## src/rtl/bcd_scan_mux_pkg.sv

```systemverilog
// Shared types and helpers for the multiplexed BCD display scanner.
package bcd_disp_pkg;

  localparam int BCD_W = 4;

  typedef enum logic {BLANK, SHOW} scan_state_t;

  function automatic logic bcd_valid(input logic [BCD_W-1:0] nibble);
    return nibble <= 4'd9;
  endfunction

endpackage

```

## src/rtl/bcd_scan_mux_if.sv

```systemverilog
// Double-buffered load port of the display scanner.
interface bcd_scan_mux_if
  import bcd_disp_pkg::*;
#(
  parameter int NUM_DIGITS = 4
);

  logic                        load_valid;
  logic                        load_ready;
  logic [BCD_W*NUM_DIGITS-1:0] load_data;

  modport master (output load_valid, output load_data, input load_ready);
  modport slave  (input load_valid, input load_data, output load_ready);

endinterface

```

## src/rtl/bcd_scan_timer.sv

```systemverilog
// Prescaler and slot index; strobes describe the cycle that follows the next rising edge.
module bcd_scan_timer #(
  parameter int  NUM_DIGITS   = 4,
  parameter int  PRESCALE     = 1000,
  parameter int  BLANK_CYCLES = 8,
  localparam int IDX_W        = (NUM_DIGITS > 1) ? $clog2(NUM_DIGITS) : 1,
  localparam int CNT_W        = (PRESCALE > 1) ? $clog2(PRESCALE) : 1
) (
  input  logic             clk,
  input  logic             rst_n,
  output logic [IDX_W-1:0] idx_nxt,
  output logic             slot_start,
  output logic             show_start,
  output logic             frame_last
);

  logic [CNT_W-1:0] cnt, cnt_nxt;
  logic [IDX_W-1:0] idx;

  always_comb begin
    cnt_nxt = cnt + 1'b1;
    idx_nxt = idx;
    if (cnt == CNT_W'(PRESCALE - 1)) begin
      cnt_nxt = '0;
      idx_nxt = (idx == IDX_W'(NUM_DIGITS - 1)) ? '0 : idx + 1'b1;
    end
  end

  assign slot_start = (cnt_nxt == '0);
  assign show_start = (cnt_nxt == CNT_W'(BLANK_CYCLES));
  assign frame_last = (cnt_nxt == CNT_W'(PRESCALE - 1)) && (idx_nxt == IDX_W'(NUM_DIGITS - 1));

  always_ff @(posedge clk or negedge rst_n) begin
    if (!rst_n) begin
      cnt <= '0;
      idx <= '0;
    end else begin
      cnt <= cnt_nxt;
      idx <= idx_nxt;
    end
  end

endmodule

```

## src/rtl/bcd_scan_mux.sv

```systemverilog
// Scans packed BCD digits onto one bus with dead time, blanking and tear-free buffered updates.
module bcd_scan_mux
  import bcd_disp_pkg::*;
#(
  parameter int  NUM_DIGITS   = 4,
  parameter int  PRESCALE     = 1000,
  parameter int  BLANK_CYCLES = 8,
  localparam int IDX_W        = (NUM_DIGITS > 1) ? $clog2(NUM_DIGITS) : 1,
  localparam int DW           = BCD_W * NUM_DIGITS
) (
  input  logic                  clk,
  input  logic                  rst_n,
  bcd_scan_mux_if.slave         ld,
  input  logic                  lz_blank_en,
  output logic [BCD_W-1:0]      bcd_out,
  output logic [NUM_DIGITS-1:0] digit_sel,
  output logic                  err_invalid,
  output logic                  frame_done,
  output scan_state_t           state_dbg
);

  logic [IDX_W-1:0]      idx_nxt;
  logic                  slot_start, show_start, frame_last;
  logic [DW-1:0]         shadow, active, active_nxt;
  logic                  shadow_empty, shadow_empty_nxt;
  scan_state_t           state, state_nxt;
  logic                  supp, supp_nxt;
  logic [BCD_W-1:0]      nib, bcd_nxt;
  logic [NUM_DIGITS-1:0] sel_nxt;
  logic                  lz_zero, err_nxt, accept, transfer;

  bcd_scan_timer #(
    .NUM_DIGITS   (NUM_DIGITS),
    .PRESCALE     (PRESCALE),
    .BLANK_CYCLES (BLANK_CYCLES)
  ) u_timer (
    .clk        (clk),
    .rst_n      (rst_n),
    .idx_nxt    (idx_nxt),
    .slot_start (slot_start),
    .show_start (show_start),
    .frame_last (frame_last)
  );

  // Handshake: load_data is captured on a rising edge where load_valid && load_ready;
  // load_ready is high exactly while the shadow buffer is empty, so valid is ignored otherwise.
  assign accept       = ld.load_valid && shadow_empty;
  assign transfer     = frame_done && !shadow_empty;
  assign ld.load_ready = shadow_empty;
  assign state_dbg    = state;

  always_comb begin
    active_nxt       = transfer ? shadow : active;
    shadow_empty_nxt = shadow_empty;
    if (transfer)    shadow_empty_nxt = 1'b1;
    else if (accept) shadow_empty_nxt = 1'b0;

    state_nxt = state;
    if (slot_start)      state_nxt = BLANK;
    else if (show_start) state_nxt = SHOW;

    nib     = active_nxt[idx_nxt*BCD_W +: BCD_W];
    lz_zero = 1'b1;
    err_nxt = 1'b0;
    for (int i = 0; i < NUM_DIGITS; i++) begin
      if (!bcd_valid(active_nxt[i*BCD_W +: BCD_W])) err_nxt = 1'b1;
      if (i >= int'(idx_nxt) && active_nxt[i*BCD_W +: BCD_W] != '0) lz_zero = 1'b0;
    end

    // Suppression is decided once per slot so a mid-slot lz_blank_en change waits for the next slot.
    supp_nxt = supp;
    if (slot_start)
      supp_nxt = !bcd_valid(nib) || (lz_blank_en && idx_nxt != '0 && lz_zero);

    sel_nxt = '0;
    if (state_nxt == SHOW && !supp_nxt) sel_nxt[idx_nxt] = 1'b1;
    bcd_nxt = bcd_valid(nib) ? nib : '0;
  end

  always_ff @(posedge clk or negedge rst_n) begin
    if (!rst_n) state <= BLANK;
    else        state <= state_nxt;
  end

  always_ff @(posedge clk or negedge rst_n) begin
    if (!rst_n) begin
      shadow       <= '0;
      shadow_empty <= 1'b1;
      active       <= '0;
      supp         <= 1'b0;
      bcd_out      <= '0;
      digit_sel    <= '0;
      err_invalid  <= 1'b0;
      frame_done   <= 1'b0;
    end else begin
      if (accept) shadow <= ld.load_data;
      shadow_empty <= shadow_empty_nxt;
      active       <= active_nxt;
      supp         <= supp_nxt;
      bcd_out      <= bcd_nxt;
      digit_sel    <= sel_nxt;
      err_invalid  <= err_nxt;
      frame_done   <= frame_last;
    end
  end

endmodule

```

## src/flat_wrapper.sv

```systemverilog
// flat-port wrapper written by rule: the top's interface ports become plain ports
module bcd_scan_mux_flat import bcd_disp_pkg::*;
#(
  parameter int  NUM_DIGITS   = 4,
  parameter int  PRESCALE     = 1000,
  parameter int  BLANK_CYCLES = 8,
  localparam int IDX_W        = (NUM_DIGITS > 1) ? $clog2(NUM_DIGITS) : 1,
  localparam int DW           = BCD_W * NUM_DIGITS
)
  (clk, rst_n, lz_blank_en, bcd_out, digit_sel, err_invalid, frame_done, state_dbg, ld_load_valid, ld_load_data, ld_load_ready);
  bcd_scan_mux_if #(.NUM_DIGITS(NUM_DIGITS)) ld_i ();
  input  logic clk;
  input  logic rst_n;
  input  logic lz_blank_en;
  output logic [BCD_W-1:0] bcd_out;
  output logic [NUM_DIGITS-1:0] digit_sel;
  output logic err_invalid;
  output logic frame_done;
  output scan_state_t state_dbg;
  input wire logic [$bits(ld_i.load_valid)-1:0] ld_load_valid;
  input wire logic [$bits(ld_i.load_data)-1:0] ld_load_data;
  output wire logic [$bits(ld_i.load_ready)-1:0] ld_load_ready;
  assign ld_i.load_valid = ld_load_valid;
  assign ld_i.load_data = ld_load_data;
  assign ld_load_ready = ld_i.load_ready;
  bcd_scan_mux #(.NUM_DIGITS(NUM_DIGITS), .PRESCALE(PRESCALE), .BLANK_CYCLES(BLANK_CYCLES)) u_core (.clk(clk), .rst_n(rst_n), .ld(ld_i), .lz_blank_en(lz_blank_en), .bcd_out(bcd_out), .digit_sel(digit_sel), .err_invalid(err_invalid), .frame_done(frame_done), .state_dbg(state_dbg));
endmodule
```

## config.mk

```make
export PLATFORM = asap7
export DESIGN_NAME = bcd_scan_mux_flat
export DESIGN_NICKNAME = d
export VERILOG_FILES = /design/src/rtl/bcd_scan_mux_pkg.sv /design/src/rtl/bcd_scan_mux_if.sv /design/src/rtl/bcd_scan_timer.sv /design/src/rtl/bcd_scan_mux.sv /design/src/flat_wrapper.sv
export SDC_FILE = /design/constraint.sdc
export NUM_CORES = 1
export LEC_CHECK = 0
export BUFFER_PORTS_ARGS = -buffer_cell BUFx2_ASAP7_75t_R
export CORE_UTILIZATION = 35
export CORNER = BC
export DETAILED_ROUTE_END_ITERATION = 8
export HOLD_SLACK_MARGIN = 3.0
export MAX_ROUTING_LAYER = M5
export PLACE_DENSITY = 0.52
export RECOVER_POWER = 50
export SYNTH_ARGS = -nofsm -noshare
export SYNTH_HDL_FRONTEND = slang
export SYNTH_SLANG_ARGS = --single-unit
```

## constraint.sdc

```tcl
# times in ps, capacitances in fF
create_clock -name clk -period 504 [get_ports clk]
set_clock_uncertainty 15 [all_clocks]
set_input_delay 50.4 -clock clk [delete_from_list [all_inputs] [get_ports clk]]
set_output_delay 50.4 -clock clk [all_outputs]
set_load 5 [all_outputs]
```

==> results of run 1 <==
## logic make-up after synthesis
group	count (synthesis)	share of synthesized area [%]
AO/OA/AOI/OAI	64	16.17
AND/OR/NAND/NOR	113	24.75
XOR/XNOR	4	1.562
buffers and inverters	43	5.970
other	1	0.1041
flip-flops	57	51.44
## registers in the layout, summed over array words and instances (netlist names)
name,count
u_core.active,16
u_core.shadow,16
u_core.u_timer.cnt,10
u_core.bcd_out,4
u_core.digit_sel,4
u_core.u_timer.idx,2
u_core.err_invalid,1
u_core.frame_done,1
u_core.ld.load_ready,1
u_core.state_dbg,1
u_core.supp,1
## path summary, 6_finish.rpt
| kind | from | end | slack, ps | cells past startpoint |
|---|---|---|---|---|
| worst max register to register | u_core.frame_done | u_core.bcd_out[0] | 154 | 7 |
| worst max-delay path | u_core.frame_done | u_core.bcd_out[0] | 154 | 7 |
| min in group asynchronous | rst_n | u_core.shadow[0] | 28 | 1 |
| worst min-delay path | ld_load_data[11] | u_core.shadow[11] | 12 | 4 |
| max in group asynchronous | rst_n | u_core.ld.load_ready | 382 | 1 |
| worst min register to register | u_core.active[0] | u_core.active[0] | 24 | 1 |
## synth_stat cells
cell | number | area share (%)
AND2x2_ASAP7_75t_R | 14 | 2.9
AND3x1_ASAP7_75t_R | 36 | 7.5
AND4x1_ASAP7_75t_R | 11 | 2.7
AND4x2_ASAP7_75t_R | 1 | 0.28
AND5x1_ASAP7_75t_R | 2 | 0.56
AO21x1_ASAP7_75t_R | 28 | 5.8
AO221x1_ASAP7_75t_R | 2 | 0.69
AOI21x1_ASAP7_75t_R | 14 | 3.9
BUFx2_ASAP7_75t_R | 14 | 2.4
BUFx6f_ASAP7_75t_R | 2 | 0.69
DFFASRHQNx1_ASAP7_75t_R | 57 | 51
INVx1_ASAP7_75t_R | 26 | 2.7
INVx2_ASAP7_75t_R | 1 | 0.14
NAND2x1_ASAP7_75t_R | 8 | 1.7
NOR2x1_ASAP7_75t_R | 21 | 4.4
NOR3x1_ASAP7_75t_R | 1 | 0.38
OA211x2_ASAP7_75t_R | 6 | 1.7
OA21x2_ASAP7_75t_R | 5 | 1.2
OA222x2_ASAP7_75t_R | 1 | 0.42
OA31x2_ASAP7_75t_R | 1 | 0.52
OAI21x1_ASAP7_75t_R | 7 | 1.9
OR2x2_ASAP7_75t_R | 4 | 0.83
OR2x4_ASAP7_75t_R | 1 | 0.28
OR3x1_ASAP7_75t_R | 6 | 1.2
OR3x2_ASAP7_75t_R | 1 | 0.24
OR4x1_ASAP7_75t_R | 4 | 0.97
OR4x2_ASAP7_75t_R | 1 | 0.28
OR5x1_ASAP7_75t_R | 2 | 0.56
TIEHIx1_ASAP7_75t_R | 1 | 0.10
XNOR2x1_ASAP7_75t_R | 1 | 0.42
XNOR2x2_ASAP7_75t_R | 1 | 0.38
XOR2x2_ASAP7_75t_R | 2 | 0.76
## cell type report
type	instances	share of cell area, %
multi-input cells	181	34.97
flip-flops and latches	57	42.38
well taps	80	4.575
repair buffers	47	6.720
tie cells	57	4.890
inverters	27	2.345
clock buffers	15	4.118
## cells in the final DEF, fill, tap and decap left out, drive strengths merged
cell        n
TIEHI      57
OA21        5
AND5        2
NAND2       8
OR5         2
AND3       36
XNOR2       2
NOR2       21
OR3         7
OR2         5
OR4         5
AO221       2
OA222       1
AND2       14
OA211       6
DFFASRHQN  57
NOR3        1
AOI21      14
AO21       28
INV        27
OAI21       7
AND4       12
OA31        1
XOR2        2
BUF        62
## stage by stage
step / hold slack, ps / power, mW / utilization, % / cell area (um2) / instances
2_1_floorplan: 9.608 / 0.1190 / - / 44.45 / 338
3_3_place_gp: 24.92 / 0.1259 / 40.52 / 47.73 / 433
3_5_place_dp: 22.94 / 0.1259 / 40.52 / 47.73 / 433
4_1_cts: 3.661 / 0.2948 / 43.17 / 50.86 / 462
5_1_grt: 10.57 / 0.3024 / 43.28 / 50.99 / 464
6_report: 12.44 / 0.2925 / 43.28 / 50.99 / 464
## worst register-to-register path, delay by kind of cell, from the launching register on
family	cells	stage delay, ps
flops	1	43
simple gates	4	161
buf+inv	1	54
compound gates	2	72
## routing by layer
| metal | share of wire, % | vias up |
|---|---|---|
| M4 | 7.5 | 25 |
| M3 | 44 | 120 |
| M1 | - | 1110 |
| M7 | 0 | - |
| M2 | 45 | 1568 |
| M5 | 2.8 | 0 |
| M6 | 0 | 0 |
## report_power, final
part,internal (mW),switching [mW]
Combinational,0.00481,0.00881
Sequential,0.112,0
Clock,0.107,0.0601
Total,0.224,0.0689
## what timing repair did
action	in CTS	in global routing
setup endpoints to repair	0	0
hold endpoints to repair	14	2
hold buffers	14	2
==> run summary, run 1 <==
==================================================================================================
Slew headroom                                                                               38.47%
Worst voltage drop across the vdd grid                                                     2125 uV
Distinct cells, synth                                                                           32
Antenna cells                                                                                    0
RSZ-0062 raised after global routing                                                         false
GRT M2 Usage                                                                                15.37%
M4 WL post-DR                                                                                57 um
Setup TNS                                                                                     0 ps
Worst path bufs/invs                                                                             1
Fin. Hold Viols                                                                                  0
Finish-stage setup viols                                                                         0
Crit Path Max Fanout                                                                            24
Die area                                                                                 167.8 um2
Number of rows created at floorplan                                                             40
Count of filler cells inserted in the layout                                                   602
Pin count of the biggest net entering global routing                                            58
Average routed wire per standard cell                                                     1.636 um
Total standard cell area after synthesis                                                 42.01 um2
Clock transition time at the flip-flop clock pins of the worst setup and hold paths          15 ps
Hold crit path type                                                                      in -> reg
M3 track demand over resource                                                               9.903%
I/O pin count                                                                                   32
Insertion delay to the later sink of the worst-skew pair                                     45 ps
Total wire length after detailed routing                                                    759 um
Wire length of the first global-routing pass                                              1.251 mm
Reported max-cap violation count                                                                 0
M3 layer wire length in the routed design                                                   335 um
Grt M4 use                                                                                  2.201%
Number of design-rule violations left by the first detailed-router iteration                    79
Largest stage delay on the critical path                                                     76 ps
Slowest stage cell, crit path                                                         NAND2x1_ASAP7_75t_R
Area inside the core boundary                                                            117.8 um2
P&R area growth vs syn                                                                      21.38%
Number of buffer cells added on primary ports                                                   31
WS Path Type                                                                            reg -> reg
Power density cells                                                                    5737 nW/um2
Horizontal die dimension                                                                  12.96 um
Length of the first detailed-routing pass in iterations                                          4
Avg Inst Size Synth                                                                     0.1490 um2
Multi-input gate area                                                                    17.83 um2
DRC Markers                                                                                      0
Overall die height                                                                        12.96 um
Per-cell via count in the routed design                                                      6.084
Total of cells resized after clock tree synthesis                                                0
Kind of capture point of the worst setup path                                                 flop
Clock root buffer master                                                              BUFx4_ASAP7_75t_R
Detail Route Antenna Nets                                                                        0
Fraction of layout instances using a drive strength above 1                                 26.04%
DPL Wire Length                                                                           550.8 um
Final #Nets                                                                                    400
Warnings from Yosys                                                                              1
Flops & latches, synth                                                                          57
Maximum root-to-sink buffer count                                                                2
CP Data Required Time                                                                       529 ps
Startpoint Class                                                                              flop
Setup slack after placement                                                               159.7 ps
Share of synthesized area occupied by flip-flops and latches                                51.44%
Kind of cell adding the most delay to the critical path                               simple AND/OR/NAND/NOR gates
H-tree level count                                                                               3
Number of buffers created by CTS                                                                 9
Slew @ Worst Pin                                                                          196.9 ps
Fmax                                                                                      2859 MHz
Initial Util                                                                                35.66%
Overall track demand over capacity in global routing                                        7.733%
Clock tree from TritonCTS                                                                    built
Flip-flop and latch area                                                                 21.61 um2
Arrival @ worst endpoint                                                                    375 ps
Final worst slack                                                                         154.2 ps
Result of the run                                                                     complete, no violations
Max Transition Viols Final                                                                       0
Post-Synthesis Cells                                                                           282
Static leakage                                                                            25.70 nW
Fraction of the cycle the final worst path needs                                            69.41%
Post-route M2 wirelength                                                                    345 um
Via total after detailed routing                                                              2823
RePlAce Congestion                                                                          0.5729
Final worst path period need                                                              349.8 ps
Critical-path cell list                                                               INVx1, NAND2x1, AO21x1, AND4x1, OR5x1, OR4x1, OA211x2
Clock sink count                                                                                57
Layer carrying the most global-route usage                                                      M2
Vias in the first global route                                                                2519
Number of buffers inserted by post-CTS setup repair                                              0
Total congestion overflow after global routing                                                   0
==================================================================================================
(Power assumes the default switching activity.)
==> run 2, diff against run 1 <==
- PLACE_DENSITY: 0.52 -> 0.54
- clock period: 504 -> 310 ps (I/O delays scaled with it)
==> run 2 against run 1 <==
- via count is 6.8% higher
- sequential share of layout area is 2.2 points lower
- final area is 5.6% higher
- die area stayed put
- global-route usage is 0.14 points higher
- hold slack worse by 11 ps
- routed wire length is 2.9% higher
- flip-flop and latch count stayed put
- clock power is 51% higher
- cell count is 8.6% higher
- largest cell class unchanged
- highest routed layer unchanged
==> run summary, run 2 (synthesized netlist as in run 1, its figures left out) <==
==================================================================================================
Result of the run                                                                     complete, no violations
Slew @ Worst Pin                                                                          148.9 ps   -47.95 ps
Total power after layout                                                                  463.2 uW   +58%
WS Path Type                                                                            reg -> reg
Instance area at placement                                                               48.87 um2   +2.4%
Static leakage                                                                            28.43 nW   +11%
Layer carrying the most global-route usage                                                      M2
Via total after detailed routing                                                              3016   +6.8%
Grt M4 use                                                                                  2.273%   +0.072 points
DRC Markers                                                                                      0   unchanged
Flip-flop and latch area                                                                 21.61 um2   unchanged
Layout Cells excl Fill                                                                         504   +8.6%
Number of rows created at floorplan                                                             40   unchanged
Pin count of the biggest net entering global routing                                            42   -28%
Insertion delay to the later sink of the worst-skew pair                                     46 ps   about the same
Hold crit path type                                                                    in -> async
Total congestion overflow after global routing                                                   0   unchanged
Arrival @ worst endpoint                                                                    319 ps   -56 ps
Fin. Hold Viols                                                                                  0   unchanged
CP Data Required Time                                                                       335 ps   -194 ps
Final worst path period need                                                              293.2 ps   -56.57 ps
Per-cell via count in the routed design                                                      5.984   -1.6%
RePlAce Congestion                                                                          0.5771   +0.73%
Length of the first detailed-routing pass in iterations                                          4   unchanged
Total of cells resized after clock tree synthesis                                                0   unchanged
Max Transition Viols Final                                                                       0   unchanged
Average routed wire per standard cell                                                     1.550 um   -5.3%
Die area                                                                                 167.8 um2   unchanged
P&R area growth vs syn                                                                      28.18%
Initial Util                                                                                35.66%   unchanged
Power density cells                                                                    8602 nW/um2   +50%
Commonest cells after routing, fill and taps aside                                    BUFx2_ASAP7_75t_R (76), DFFASRHQNx1_ASAP7_75t_R (57), TIEHIx1_ASAP7_75t_R (57)
Overall die height                                                                        12.96 um   unchanged
Reported max-cap violation count                                                                 0   unchanged
Number of buffer cells added on primary ports                                                   31   unchanged
GRT M2 Usage                                                                                14.27%   -1.1 points
Clock tree from TritonCTS                                                                    built
Slew headroom                                                                               53.46%   +15 points
Cell count after placement                                                                     446   +3.0%
DPL Wire Length                                                                           569.1 um   +3.3%
Vias in the first global route                                                                2833   +12%
Multi-input gate area                                                                    17.83 um2   unchanged
Cell area after layout                                                                   53.84 um2   +5.6%
M3 track demand over resource                                                               11.39%   +1.5 points
Fraction of layout instances using a drive strength above 1                                 33.02%   +7.0 points
Clock transition time at the flip-flop clock pins of the worst setup and hold paths          14 ps   about the same
Crit Path Max Fanout                                                                             7   -71%
Area inside the core boundary                                                            117.8 um2   unchanged
Horizontal die dimension                                                                  12.96 um   unchanged
Largest regs                                                                          u_core.active (16), u_core.shadow (16), u_core.u_timer.cnt (10)
Finish-stage setup viols                                                                         0   unchanged
Total wire length after detailed routing                                                    781 um   +2.9%
I/O pin count                                                                                   32   unchanged
Fmax                                                                                      3410 MHz   +19%
Startpoint Class                                                                              flop
Maximum root-to-sink buffer count                                                                2   unchanged
Overall track demand over capacity in global routing                                        7.876%   +0.14 points
Wire length of the first global-routing pass                                              1.300 mm   +3.9%
Antenna cells                                                                                    0   unchanged
Fraction of the cycle the final worst path needs                                            94.59%   +25 points
Clock root buffer master                                                              BUFx4_ASAP7_75t_R
Clock sink count                                                                                57   unchanged
Final #Nets                                                                                    439   +9.8%
H-tree level count                                                                               3   unchanged
Setup TNS                                                                                     0 ps   unchanged
Count of filler cells inserted in the layout                                                   618   +2.7%
Detail Route Antenna Nets                                                                        0   unchanged
Number of buffers created by CTS                                                                 9   unchanged
RSZ-0062 raised after global routing                                                         false
Worst voltage drop across the vdd grid                                                     4027 uV   +90%
Most frequent standard cell in the layout excluding fill and tap cells                BUFx2_ASAP7_75t_R
Kind of capture point of the worst setup path                                                 flop
Number of design-rule violations left by the first detailed-router iteration                    69   -13%
Flop-to-flop setup slack                                                                     17 ps   -137 ps
==================================================================================================
==> run 2: cell type report <==
type	count	share of cell area, %
Timing Repair Buffer	86	11.91
Inverter	27	2.220
Multi-Input combinational cell	181	33.12
Tap cell	80	4.333
Tie cell	57	4.630
Clock buffer	13	3.222
Sequential cell	57	40.13
Clock inverter	3	0.4333
==> run 2: what timing repair did <==
item,4_1_cts,5_1_grt
hold buffers,37,5
setup buffers,0,0
endpoints found under the hold margin,56,5
==> run 2: per-layer routing <==
layer / wire length (um) / up-vias
M5: 18 / 0
M4: 51 / 18
M1: - / 1189
M2: 340 / 1707
M6: 0 / 0
M7: 0 / -
M3: 370 / 102
==> run 2: report_power, final <==
group	switching [mW]	internal, mW	leakage, nW
sequential	0	0.182	6.33
clock	0.107	0.146	1.61
combinational	0.0160	0.0129	20.5
==> run 2: worst paths after layout <==
path / from / end / depth (start not counted)
worst min-delay path: rst_n / u_core.u_timer.cnt[0] / 2
worst min register to register: u_core.active[0] / u_core.active[0] / 1
worst max register to register: u_core.u_timer.cnt[2] / u_core.bcd_out[0] / 8
worst max-delay path: u_core.u_timer.cnt[2] / u_core.bcd_out[0] / 8
max in group asynchronous: rst_n / u_core.bcd_out[0] / 3
min in group clk: ld_load_data[15] / u_core.shadow[15] / 4
==> run 2: through the flow <==
stage | utilization [%] | hold slack (ps) | worst slack (ps)
floorplan | - | -9.792 | 19.18
global placement | 41.49 | 23.34 | 23.21
detailed placement | 41.49 | 23.71 | 21.27
CTS | 45.45 | 4.001 | 17.26
global route | 45.71 | 3.204 | 7.720
finish | 45.71 | 1.852 | 16.76
==> run 2: critical path, stage by stage (launching register included) <==
cell and delay, ps:
DFFASRHQNx1_ASAP7_75t_R 50, OR3x1_ASAP7_75t_R 37, OR2x2_ASAP7_75t_R 27, OR3x1_ASAP7_75t_R 27, XNOR2x1_ASAP7_75t_R 22, INVx2_ASAP7_75t_R 16
OA211x2_ASAP7_75t_R 34, OR4x1_ASAP7_75t_R 29, OA211x2_ASAP7_75t_R 29
